**config.mk**
```make
export PLATFORM = asap7
export DESIGN_NAME = i2c_fifo_master_tx
export DESIGN_NICKNAME = d
export VERILOG_FILES = /design/src/rtl/i2c_pkg.sv /design/src/rtl/i2c_qtick_gen.sv /design/src/rtl/i2c_fifo_master_tx.sv
export SDC_FILE = /design/constraint.sdc
export NUM_CORES = 1
export LEC_CHECK = 0
export BUFFER_PORTS_ARGS = -buffer_cell BUFx3_ASAP7_75t_R
export CAP_MARGIN = 20
export CORE_ASPECT_RATIO = 0.9
export CORE_MARGIN = 2.5
export CORE_UTILIZATION = 40
export CORNER = TC
export CTS_CLUSTER_SIZE = 30
export DETAILED_ROUTE_END_ITERATION = 12
export GPL_ROUTABILITY_DRIVEN = 0
export PLACE_DENSITY = 0.7
export SYNTH_ARGS = -nofsm -noshare
export SYNTH_HDL_FRONTEND = slang
export SYNTH_SLANG_ARGS = --single-unit
```
**constraint.sdc**
```tcl
# times in ps, capacitances in fF
create_clock -name rd_clk -period 350 [get_ports rd_clk]
set_input_delay 17.5 -clock rd_clk [delete_from_list [all_inputs] [get_ports rd_clk]]
set_output_delay 17.5 -clock rd_clk [all_outputs]
set_load 0.5 [all_outputs]
```
**src/rtl/i2c_pkg.sv**
```systemverilog
// Shared types and constants for the write-only I2C master on the FIFO read side.
package i2c_pkg;

   typedef enum logic [2:0] {
      IDLE,
      LOAD,
      START,
      ADDR,
      ACK1,
      DATA,
      ACK2,
      STOP
   } i2c_state_e;

   // Quarter index within a bit slot or START/STOP condition.
   typedef logic [1:0] qidx_t;

   // R/W bit appended to the slave address; this master only writes.
   localparam logic I2C_WRITE = 1'b0;

endpackage

```
**src/rtl/i2c_qtick_gen.sv**
```systemverilog
// Quarter-period timebase: DIV rd_clk cycles per quarter, quarter index 0..3.
module i2c_qtick_gen
   import i2c_pkg::*;
#(
   parameter int unsigned DIV = 4
) (
   input  logic  rd_clk,
   input  logic  rd_rst,
   input  logic  enable,
   output logic  tick,
   output qidx_t q
);

   localparam int unsigned   CW   = (DIV > 1) ? $clog2(DIV) : 1;
   localparam logic [CW-1:0] QMAX = CW'(DIV - 1);

   logic [CW-1:0] qcnt;

   assign tick = enable && (qcnt == QMAX);

   // Count cycles within a quarter and advance the quarter index on each tick; parked at 0 while disabled.
   always_ff @(posedge rd_clk or posedge rd_rst) begin
      if (rd_rst) begin
         qcnt <= '0;
         q    <= '0;
      end else if (!enable) begin
         qcnt <= '0;
         q    <= '0;
      end else if (qcnt == QMAX) begin
         qcnt <= '0;
         q    <= q + 2'd1;
      end else begin
         qcnt <= qcnt + 1'b1;
      end
   end

endmodule

```
**src/rtl/i2c_fifo_master_tx.sv**
```systemverilog
// Write-only I2C master: pops one FIFO byte per transaction and sends START, address+W, data, STOP.
module i2c_fifo_master_tx
   import i2c_pkg::*;
#(
   parameter int unsigned DIV        = 4,
   parameter logic [6:0]  SLAVE_ADDR = 7'h50
) (
   input  logic       rd_clk,
   input  logic       rd_rst,
   input  logic [7:0] rd_data,
   input  logic       rd_empty,
   output logic       rd_en,
   output logic       scl,
   output logic       sda,
   input  logic       sda_in,
   output logic       busy,
   output logic       nack
);

   localparam logic [7:0] ADDR_BYTE = {SLAVE_ADDR, I2C_WRITE};

   i2c_state_e state;
   logic [7:0] data_reg;
   logic [7:0] shreg;
   logic [2:0] bit_cnt;
   logic       nack_flag;
   logic       timed;
   logic       tick;
   qidx_t      q;

   assign rd_en = (state == IDLE) && !rd_empty;
   assign busy  = (state != IDLE);
   // LOAD is a single untimed cycle; quarters only run in the bus states.
   assign timed = (state != IDLE) && (state != LOAD);

   i2c_qtick_gen #(
      .DIV(DIV)
   ) u_qtick (
      .rd_clk(rd_clk),
      .rd_rst(rd_rst),
      .enable(timed),
      .tick  (tick),
      .q     (q)
   );

   // Transaction FSM; scl/sda are set on each tick to the level of the quarter that follows it.
   always_ff @(posedge rd_clk or posedge rd_rst) begin
      if (rd_rst) begin
         state     <= IDLE;
         scl       <= 1'b1;
         sda       <= 1'b1;
         nack      <= 1'b0;
         nack_flag <= 1'b0;
         data_reg  <= '0;
         shreg     <= '0;
         bit_cnt   <= '0;
      end else begin
         nack <= 1'b0;
         unique case (state)
            IDLE: begin
               if (!rd_empty) state <= LOAD;
            end
            LOAD: begin
               data_reg  <= rd_data;
               nack_flag <= 1'b0;
               state     <= START;
            end
            START: begin
               if (tick) begin
                  case (q)
                     2'd0: sda <= 1'b0;
                     2'd1: scl <= 1'b0;
                     2'd3: begin
                        state   <= ADDR;
                        bit_cnt <= 3'd7;
                        sda     <= ADDR_BYTE[7];
                        shreg   <= {ADDR_BYTE[6:0], 1'b0};
                     end
                     default: ;
                  endcase
               end
            end
            ADDR, DATA: begin
               if (tick) begin
                  case (q)
                     2'd1: scl <= 1'b1;
                     2'd3: begin
                        scl <= 1'b0;
                        if (bit_cnt == 3'd0) begin
                           sda   <= 1'b1;
                           state <= (state == ADDR) ? ACK1 : ACK2;
                        end else begin
                           bit_cnt <= bit_cnt - 3'd1;
                           sda     <= shreg[7];
                           shreg   <= {shreg[6:0], 1'b0};
                        end
                     end
                     default: ;
                  endcase
               end
            end
            ACK1, ACK2: begin
               if (tick) begin
                  case (q)
                     2'd1: scl <= 1'b1;
                     2'd2: begin
                        if (sda_in) begin
                           nack      <= 1'b1;
                           nack_flag <= 1'b1;
                        end
                     end
                     2'd3: begin
                        scl <= 1'b0;
                        if ((state == ACK1) && !nack_flag) begin
                           state   <= DATA;
                           bit_cnt <= 3'd7;
                           sda     <= data_reg[7];
                           shreg   <= {data_reg[6:0], 1'b0};
                        end else begin
                           state <= STOP;
                           sda   <= 1'b0;
                        end
                     end
                     default: ;
                  endcase
               end
            end
            STOP: begin
               if (tick) begin
                  case (q)
                     2'd0: scl <= 1'b1;
                     2'd1: sda <= 1'b1;
                     2'd3: state <= IDLE;
                     default: ;
                  endcase
               end
            end
            default: state <= IDLE;
         endcase
      end
   end

endmodule
```
Word level (Yosys, flattened, before mapping)

Cells that the tools add are included.

Bits of input ports: 12
Logic and storage cells: 129
Register bits: 30
Output and inout bits: 5

Muxes and demuxes: 61
Add/sub/neg operators: 3
Equal/unequal tests: 33
Reductions and logical operators: 22

Operators by type and width:

| operator                                                                 | count |
|---|---|
| 8-bit 2-to-1 mux                                                         | 8 |
| 3-bit 2-to-1 mux                                                         | 18 |
| 2-bit inequality test (second input constant)                            | 15 |
| 8-bit one-hot mux with 3 select lines                                    | 1 |
| 1-bit 2-to-1 mux                                                         | 21 |
| 3-bit one-hot mux with 6 select lines                                    | 1 |
| 9-bit AND reduction                                                      | 2 |
| 3-bit equality test (second input constant)                              | 4 |
| 2-bit 2-to-1 mux                                                         | 6 |
| 10-bit AND reduction                                                     | 1 |
| 3-bit one-hot mux with 3 select lines                                    | 1 |
| 3-bit nonzero test                                                       | 3 |
| 2-bit by 1-bit inequality test with 1-bit output (second input constant) | 4 |
| 7-bit AND reduction                                                      | 1 |
| 2-bit equality test (second input constant)                              | 3 |
| 3-bit by 2-bit equality test with 1-bit output (second input constant)   | 2 |
| 3-bit zero test                                                          | 2 |
| 3-bit by 1-bit inequality test with 1-bit output (second input constant) | 2 |
| 1-bit one-hot mux with 2 select lines                                    | 3 |
| 2-bit by 1-bit adder with 2-bit output (second input constant)           | 2 |
| 1-bit logical AND                                                        | 4 |
| 1-bit one-hot mux with 4 select lines                                    | 1 |
| 4-bit AND reduction                                                      | 1 |
| 4-bit nonzero test                                                       | 1 |
| 10 further kinds                                                         | 12 |

Longest topological paths before layout

Gate-level depths: netlist (run 1).

Depth in word-level cells: 6
Gate-level depth with buffers: 7
Depth with buffers taken out: 5

Modules after synthesis

A second synthesis (run 1) with hierarchy kept.

Cell total of the unflattened synthesis: 164
Area total of the unflattened synthesis: 23.678 um^2

By module, submodules not included:

| module             | area an instance (um^2) | seq. area each (um^2) | instances | cells an instance |
|---|---|---|---|---|
| i2c_fifo_master_tx | 20.864                  | 9.477                 | 1         | 145 |
| i2c_qtick_gen      | 2.814                   | 1.516                 | 1         | 19 |

Least setup slack after synthesis (run 1)

OpenSTA, ideal clock, no wires.

Path type: register to register
From: reg u_qtick.q[1]
To: reg shreg[1]
Setup time: 27.7 ps
Slack: 81.2 ps
Path buffers: 1
Required time: 322.3 ps
Stages on the path, launching flop included: 7
Period minus slack after synthesis: 268.8 ps
Arrival: 241.1 ps
Cells stage by stage: DFFASRHQNx1 -> OR4x1 -> AOI211x1 -> OAI21x1 -> BUFx6f -> OR3x1 -> OAI21x1

Longest elaborated chain between the ends: 3
Elaborated cells on any way between the ends: 5
Those cells by class: eq/ne (4); reduce/logical (1)

Ends and longest elaborated chain:

| element                         | RTL line                                                                      | RTL |
|---|---|---|
| from (decl)                     | i2c_qtick_gen.sv:11                                                           | `output qidx_t q` |
| from (signal assigned)          | i2c_qtick_gen.sv:31                                                           | `q <= q + 2'd1;` |
| 2-bit equality test *           | i2c_fifo_master_tx.sv:70, i2c_fifo_master_tx.sv:85, i2c_fifo_master_tx.sv:104 |  |
| 2-bit inequality test (no line) | --                                                                            |  |
| 9-bit AND reduction (no line) * | --                                                                            |  |
| to (signal assigned)            | i2c_fifo_master_tx.sv:77                                                      | `shreg <= {ADDR_BYTE[6:0], 1'b0};` |
| to (signal assigned)            | i2c_fifo_master_tx.sv:95                                                      | `shreg <= {shreg[6:0], 1'b0};` |
| to (signal assigned)            | i2c_fifo_master_tx.sv:118                                                     | `shreg <= {data_reg[6:0], 1'b0};` |
| to (decl)                       | i2c_fifo_master_tx.sv:24                                                      | `logic [7:0] shreg;` |

Mark *: on every way between the ends. The rest lies on a longest branch, timed or not.
A chain may end at the register's enable or synchronous reset.

Worst setup path in the final report (run 1)

From: reg state[1]
To: reg shreg[6]

Longest elaborated chain between the ends: 5
Elaborated cells on any way between the ends: 23
Those cells by class: eq/ne (14); mux (1); reduce/logical (8)

Ends and longest elaborated chain:

| element                                                                                | RTL line                 | RTL |
|---|---|---|
| from (decl)                                                                            | i2c_fifo_master_tx.sv:22 | `i2c_state_e state;` |
| from (signal assigned)                                                                 | i2c_fifo_master_tx.sv:91 | `state <= (state == ADDR) ? ACK1 : ACK2;` |
| 3-bit by 1-bit inequality test with 1-bit output or 3-bit nonzero test (tied branches) | i2c_fifo_master_tx.sv:34 | `assign timed = (state != IDLE) && (state != LOAD);` |
| 1-bit logical AND                                                                      | i2c_fifo_master_tx.sv:34 |  |
| 1-bit logical AND                                                                      | i2c_qtick_gen.sv:19      | `assign tick = enable && (qcnt == QMAX);` |
| 2-bit inequality test (no line)                                                        | --                       |  |
| 9-bit AND reduction (no line)                                                          | --                       |  |

Parallel ways exist; a longest one is shown, timed or not.

==> run_results.csv, run 1 <==
group,metric,value,unit
drt,vias,1682,
job,drv_cap,0,
worst_setup_path,r2r-end,"shreg[6]$_DFFE_PP0P_",
yosys,synth-compound-area-share,22.16,%
min_path,hp-class,"input port to flop",
yosys,netlist_top_cells_area,"DFFASRHQNx1 46%, OA21x2 8.1%, NAND2x1 5.9%, INVx1 3.1%, OAI22x1 3.1%",
die,fp.dieW,13.14,um
sta,clock_skew,4.667,ps
global_route,grt_pass1_wl,735,um
die,initial_core_util,42.00,%
cts,path_clk_slew,29,ps
drt,drc,0,
cts,clk_path_buf_depth,2,
sta,setup_viol_count_final,0,
cts,htree_levels,2,
min_path,holdPathStages,3,
yosys,syn_avg_cell_area,0.1502,um^2
finish,largest_reg_flops,8,
global_route,grt_overflow,0,
drt,wl,432,um
sta,worst_pin_slew,192.8,ps
sta,timing.fmax,3362,MHz
finish,syn_to_final_growth,23.44,%
min_path,worstHoldEndpoint,"nack$_DFF_PP0_",
placed_design,dp_slack,51.82,ps
sta,final.period_utilization,84.98,%
die,core,56.86,um^2
yosys,synth_comb_area_leader,"compound AO/OA/AOI/OAI gates",
power,power.switching,0.04375,mW
finish,drive_above_1_share,36.89,%
drt,dr.pass1.iters,3,
cts,clk_latency,51,ps
worst_setup_path,r2r_cells,5,
global_route,grt_use_m4,1.650,%
worst_setup_path,crit_type,"flop to flop",
sta,maxSlewViolCount,0,
worst_setup_path,cp.required,382,ps
status,run_status,"finished clean",
worst_setup_path,critPathLaunchType,"flop",
drt,viasPerCell,6.072,
power,power_density,4856,nW/um^2
die,die_y,12.33,um
worst_setup_path,crit_fanout,14,
finish,multiInputGateArea,11.07,um^2
yosys,yosysWarnings,1,
placed_design,place_hpwl,314.3,um
cts,cts_buffers,5,
global_route,gr-usage-all-layers,3.411,%
drt,drtAntennaViolNets,0,
yosys,synthCells,159,
cts,ctsRootBufferMaster,"BUFx2",
worst_setup_path,timing.rr.start,"state[1]$_DFFE_PP0P_",
worst_setup_path,arrival,329,ps
die,pin_count,17,
die,dieArea,162.1,um^2
finish,fillCellCount,317,
drt,wl_per_cell,1.560,um
power,p_seq_share,46.7,%
yosys,synth_top_area_share,46.03,%
sta,final.setup.worst_slack,52.58,ps
yosys,yosys.area.top_type,"DFFASRHQNx1",
yosys,synth-main-ff-cell,"DFFASRHQNx1",
yosys,synthSimpleGateAreaFrac,21.43,%
worst_setup_path,end_kind,"flop",
yosys,synth_xor_area_share,2.747,%
yosys,async_reset_ff_share,100.0,%
die,fp-row-count,26,
finish,nets,236,
worst_setup_path,r2r_slack,53,ps
global_route,grt_util_m2,7.543,%
finish,regArea,10.99,um^2
power,p_leak,23.28,nW
yosys,synthDistinctLibCells,38,
global_route,grt_max_degree,22,
yosys,synthAdderAreaFrac,0,%
yosys,synth_area,23.88,um^2
sta,rsz0062_at_grt,"false",
min_path,hold_path.startpoint,"sda_in",
global_route,first_global_vias,1538,
power,power_frac_clock,43.8,%
yosys,synth_seq_cells,29,
drt,drt_iter0_drc,52,
placed_design,port_buffers,16,
finish,diodes,0,
cts,cts_setup_buffers,0,
power,internal_power,0.09938,mW
global_route,grt.m3_usage,6.199,%
sta,period_needed,297.4,ps
power,vdd_drop_max,0.001497,V
sta,tns,0,ps
cts,cts_tree,"done",
yosys,synth.yosys.seq_area_share,46.03,%
power,power_frac_comb,9.6,%
global_route,busiest_layer,"M2",
sta,hold_viol_final,0,
cts,clock_sinks,29,
sta,maxSlewHeadroom,39.75,%
power,switching_share,30.56,%
[kinds of logic after synthesis]
| group | after synthesis |
|---|---|
| and+or+nand+nor | 53 |
| AOI/OAI and AO/OA | 45 |
| DFF | 29 |
| buffers and inverters | 27 |
| xor gates and xnor gates | 4 |
| other | 1 |
[worst max path at each step]
stage | from | depth (start not counted) | to | slack (ps)
final | state[1]$_DFFE_PP0P_ | 5 | shreg[6]$_DFFE_PP0P_ | 53
after global routing | state[1]$_DFFE_PP0P_ | 5 | shreg[6]$_DFFE_PP0P_ | 41
after CTS | state[1]$_DFFE_PP0P_ | 5 | shreg[6]$_DFFE_PP0P_ | 54
after detailed placement | state[1]$_DFFE_PP0P_ | 5 | shreg[6]$_DFFE_PP0P_ | 52
after global placement | state[1]$_DFFE_PP0P_ | 5 | shreg[6]$_DFFE_PP0P_ | 58
after floorplan | u_qtick.q[1]$_DFFE_PP0P_ | 6 | shreg[1]$_DFFE_PP0P_ | 81
[critical path, stage by stage (launching register included)]
cell	delay, ps
DFFASRHQNx1	100
AND2x4	42
AOI211x1	24
OAI21x1	48
AO221x2	53
OAI21x1	9
[cell type report]
type,instances,area share (%)
Tap cell,52,5.143
Inverter,19,2.918
Clock inverter,2,0.5440
Multi-Input combinational cell,102,37.54
Tie cell,29,4.303
Sequential cell,29,37.29
Clock buffer,6,1.830
Timing Repair Buffer,38,10.44
[cell usage in the layout, fill, tap and decap left out, drive strengths merged, types with 3 or more instances in the layout]
| cell | Yosys | final |
|---|---|---|
| BUF | 8 | 44 |
| OA21 | 19 | 19 |
| NOR2 | 8 | 8 |
| AND4 | 3 | 3 |
| AOI21 | 3 | 3 |
| OR2 | 3 | 3 |
| AO21 | 6 | 6 |
| OAI22 | 5 | 5 |
| INV | 19 | 21 |
| TIEHI | 1 | 29 |
| AND3 | 7 | 7 |
| DFFASRHQN | 29 | 29 |
| OR3 | 5 | 5 |
| AO221 | 3 | 3 |
| AND2 | 4 | 4 |
| OAI21 | 4 | 4 |
| NAND2 | 17 | 17 |
[synth_stat cells (3+ instances only)]
cell type and number:
AND2x2 3, AND3x1 7, AND4x1 3, AO21x1 6, AOI21x1 3, BUFx6f 3, DFFASRHQNx1 29, INVx1 17
NAND2x1 16, NOR2x1 8, OA21x2 19, OAI21x1 4, OAI22x1 5, OR3x1 5
[layer usage]
layer | wire length, um | up-vias | share of wire (%)
M3 | 198 | 84 | 46
M6 | 0 | 0 | 0
M2 | 169 | 945 | 39
M4 | 48 | 10 | 11
M1 | - | 643 | -
M5 | 16 | 0 | 3.7
M7 | 0 | - | 0
[metrics by stage]
step | util (%) | hold slack, ps | instances | power (mW) | area (um^2)
finish | 51.85 | 3.229 | 277 | 0.1432 | 29.48
global route | 51.85 | 0.8423 | 277 | 0.1483 | 29.48
CTS | 51.72 | 0.5602 | 276 | 0.1439 | 29.41
detailed placement | 48.44 | 43.44 | 252 | 0.07933 | 27.54
global placement | 48.44 | 43.27 | 252 | 0.07932 | 27.54
floorplan | - | 27.12 | 187 | 0.07559 | 25.11
[power by group through the flow]
stage	Sequential (mW)	Combinational (mW)	Clock, mW
after global placement	0.0690	0.0103	0
after CTS	0.0668	0.0133	0.0638
final	0.0668	0.0137	0.0626
after detailed placement	0.0690	0.0103	0
after floorplan	0.0689	0.00668	0
after global routing	0.0668	0.0147	0.0668
[timing repair]
item / in CTS / in global routing
hold buffers: 16 / 1
resized for setup: 0 / 0
hold endpoints to repair: 9 / 1
(Power assumes the default switching activity.)
==> inputs of run 2 (changes only) <==
Settings changed: PLACE_DENSITY 0.7 to 0.73.
Clock period 350 ps to 255 ps, I/O delays scaled along.
==> run_results.csv, run 2 (synthesized netlist as in run 1, its figures left out) <==
group,metric,value,unit
worst_setup_path,r2r-end,"sda$_DFFE_PP1P_",
finish,syn_to_final_growth,31.81,%
sta,worst_pin_slew,138.7,ps
power,power_density,6046,nW/um^2
power,p_leak,28.16,nW
cts,clk_path_buf_depth,2,
worst_setup_path,critPathLaunchType,"flop",
drt,drt-m2-wl,186,um
worst_setup_path,r2r_cells,6,
finish,nets,258,
finish,drive_above_1_share,42.28,%
die,fp.dieW,13.14,um
power,vdd_drop_max,0.001753,V
cts,path_clk_slew,27,ps
sta,setup_viol_count_final,0,
placed_design,place_hpwl,335.9,um
die,dieArea,162.1,um^2
status,run_status,"finished clean",
finish,largest_reg_flops,8,
cts,clk_latency,49,ps
global_route,grt_overflow,0,
sta,timing.fmax,4003,MHz
worst_setup_path,end_kind,"flop",
sta,maxSlewViolCount,0,
power,power_frac_clock,41.7,%
global_route,first_global_vias,1585,
sta,period_needed,249.8,ps
sta,clock_skew,4.544,ps
worst_setup_path,timing.rr.start,"state[2]$_DFFE_PP0P_",
worst_setup_path,crit_end,"sda$_DFFE_PP1P_",
finish,final_area,31.48,um^2
sta,final.period_utilization,97.96,%
drt,vias,1731,
worst_setup_path,crit_type,"flop to flop",
worst_setup_path,crit_fanout,10,
power,switching_share,27.95,%
drt,wl,446,um
drt,wl_per_cell,1.497,um
sta,hold_viol_final,0,
worst_setup_path,arrival,285,ps
drt,drc,0,
global_route,gr-usage-all-layers,3.416,%
min_path,hold_path.startpoint,"sda_in",
cts,cts_buffers,5,
finish,final_cell_mix,"39 x BUFx3, 29 x DFFASRHQNx1, 29 x TIEHIx1",
cts,cts_tree,"done",
job,drv_cap,0,
min_path,hp-class,"input port to flop",
finish,final_common_cell,"BUFx3",
drt,viasPerCell,5.809,
cts,htree_levels,2,
finish,diodes,0,
global_route,grt_pass1_wl,729,um
cts,clock_sinks,29,
die,pin_count,17,
placed_design,port_buffers,16,
power,internal_power,0.1371,mW
finish,final_util,55.36,%
die,die_y,12.33,um
die,initial_core_util,42.00,%
global_route,grt_max_degree,16,
worst_setup_path,r2r_slack,5,ps
cts,ctsRootBufferMaster,"BUFx2",
drt,dr.pass1.iters,3,
sta,maxSlewHeadroom,56.66,%
placed_design,placed_area,29.12,um^2
cts,cts-resized-gates,0,
power,p_seq_share,48.3,%
drt,drtAntennaViolNets,0,
power,power_frac_comb,10.0,%
drt,wl_m4,49,um
die,core,56.86,um^2
finish,fillCellCount,292,
worst_setup_path,startpoint,"state[2]$_DFFE_PP0P_",
die,fp-row-count,26,
worst_setup_path,cp.required,291,ps
drt,dr_wl_m3,196,um
drt,drt_iter0_drc,43,
sta,rsz0062_at_grt,"true",
power,power.switching,0.05319,mW
==> run 2: how the worst min path moves through the flow <==
stage                     cells past startpoint                      end
after floorplan                               1           nack$_DFF_PP0_
after global placement                        2  data_reg[5]$_DFFE_PP0P_
after detailed placement                      2  data_reg[5]$_DFFE_PP0P_
after CTS                                     3           nack$_DFF_PP0_
after global routing                          3           nack$_DFF_PP0_
final                                         3           nack$_DFF_PP0_
==> run 2: layout make-up <==
type	instances	area [um^2]	share of cell area, %
clock buffer	7	0.6124	1.945
tap	52	1.516	4.817
tie	29	1.268	4.030
sequential	29	10.99	34.92
inverter	19	0.8602	2.733
timing repair buffer	60	5.161	16.40
multi-input combinational	102	11.07	35.16
==> run 2: what timing repair did <==
item	CTS	global route
gates cloned	0	0
pin swaps	0	3
hold endpoints to repair	21	0
endpoints found under the setup margin	4	7
setup buffers	2	3
hold buffers	18	0
==> run 2: power groups by stage <==
stage | combinational [mW] | sequential, mW | clock [mW]
after floorplan | 0.00916 | 0.0946 | 0
after CTS | 0.0189 | 0.0919 | 0.0806
after detailed placement | 0.0143 | 0.0947 | 0
after global routing | 0.0202 | 0.0919 | 0.0850
final | 0.0190 | 0.0919 | 0.0794
after global placement | 0.0141 | 0.0947 | 0
==> run 2: through the flow <==
stage	setup TNS, ps	total power, mW	setup slack [ps]	hold slack [ps]	instances
floorplan	-13.23	0.1037	-13.23	22.37	187
global placement	0	0.1088	5.943	38.54	268
detailed placement	0	0.1090	3.851	38.70	268
CTS	0	0.1913	4.334	1.905	295
global route	-7.123	0.1971	-3.440	1.011	298
finish	0	0.1903	5.199	2.335	298
==> run 2: routing by layer <==
metal,vias to the layer above,track usage (%),part of all wire [%]
M6,0,0,0
M7,-,0,0
M5,0,1.263,2.9
M2,955,7.848,42
M3,82,5.843,44
M1,685,-,-
M4,9,1.793,11
==> run 2: critical path, cell delays in order, from the launching register on <==
cell         delay, ps
DFFASRHQNx1         71
BUFx3               35
AND3x1              28
OA211x2             27
OA31x2              31
AND3x1              24
OR2x2               18
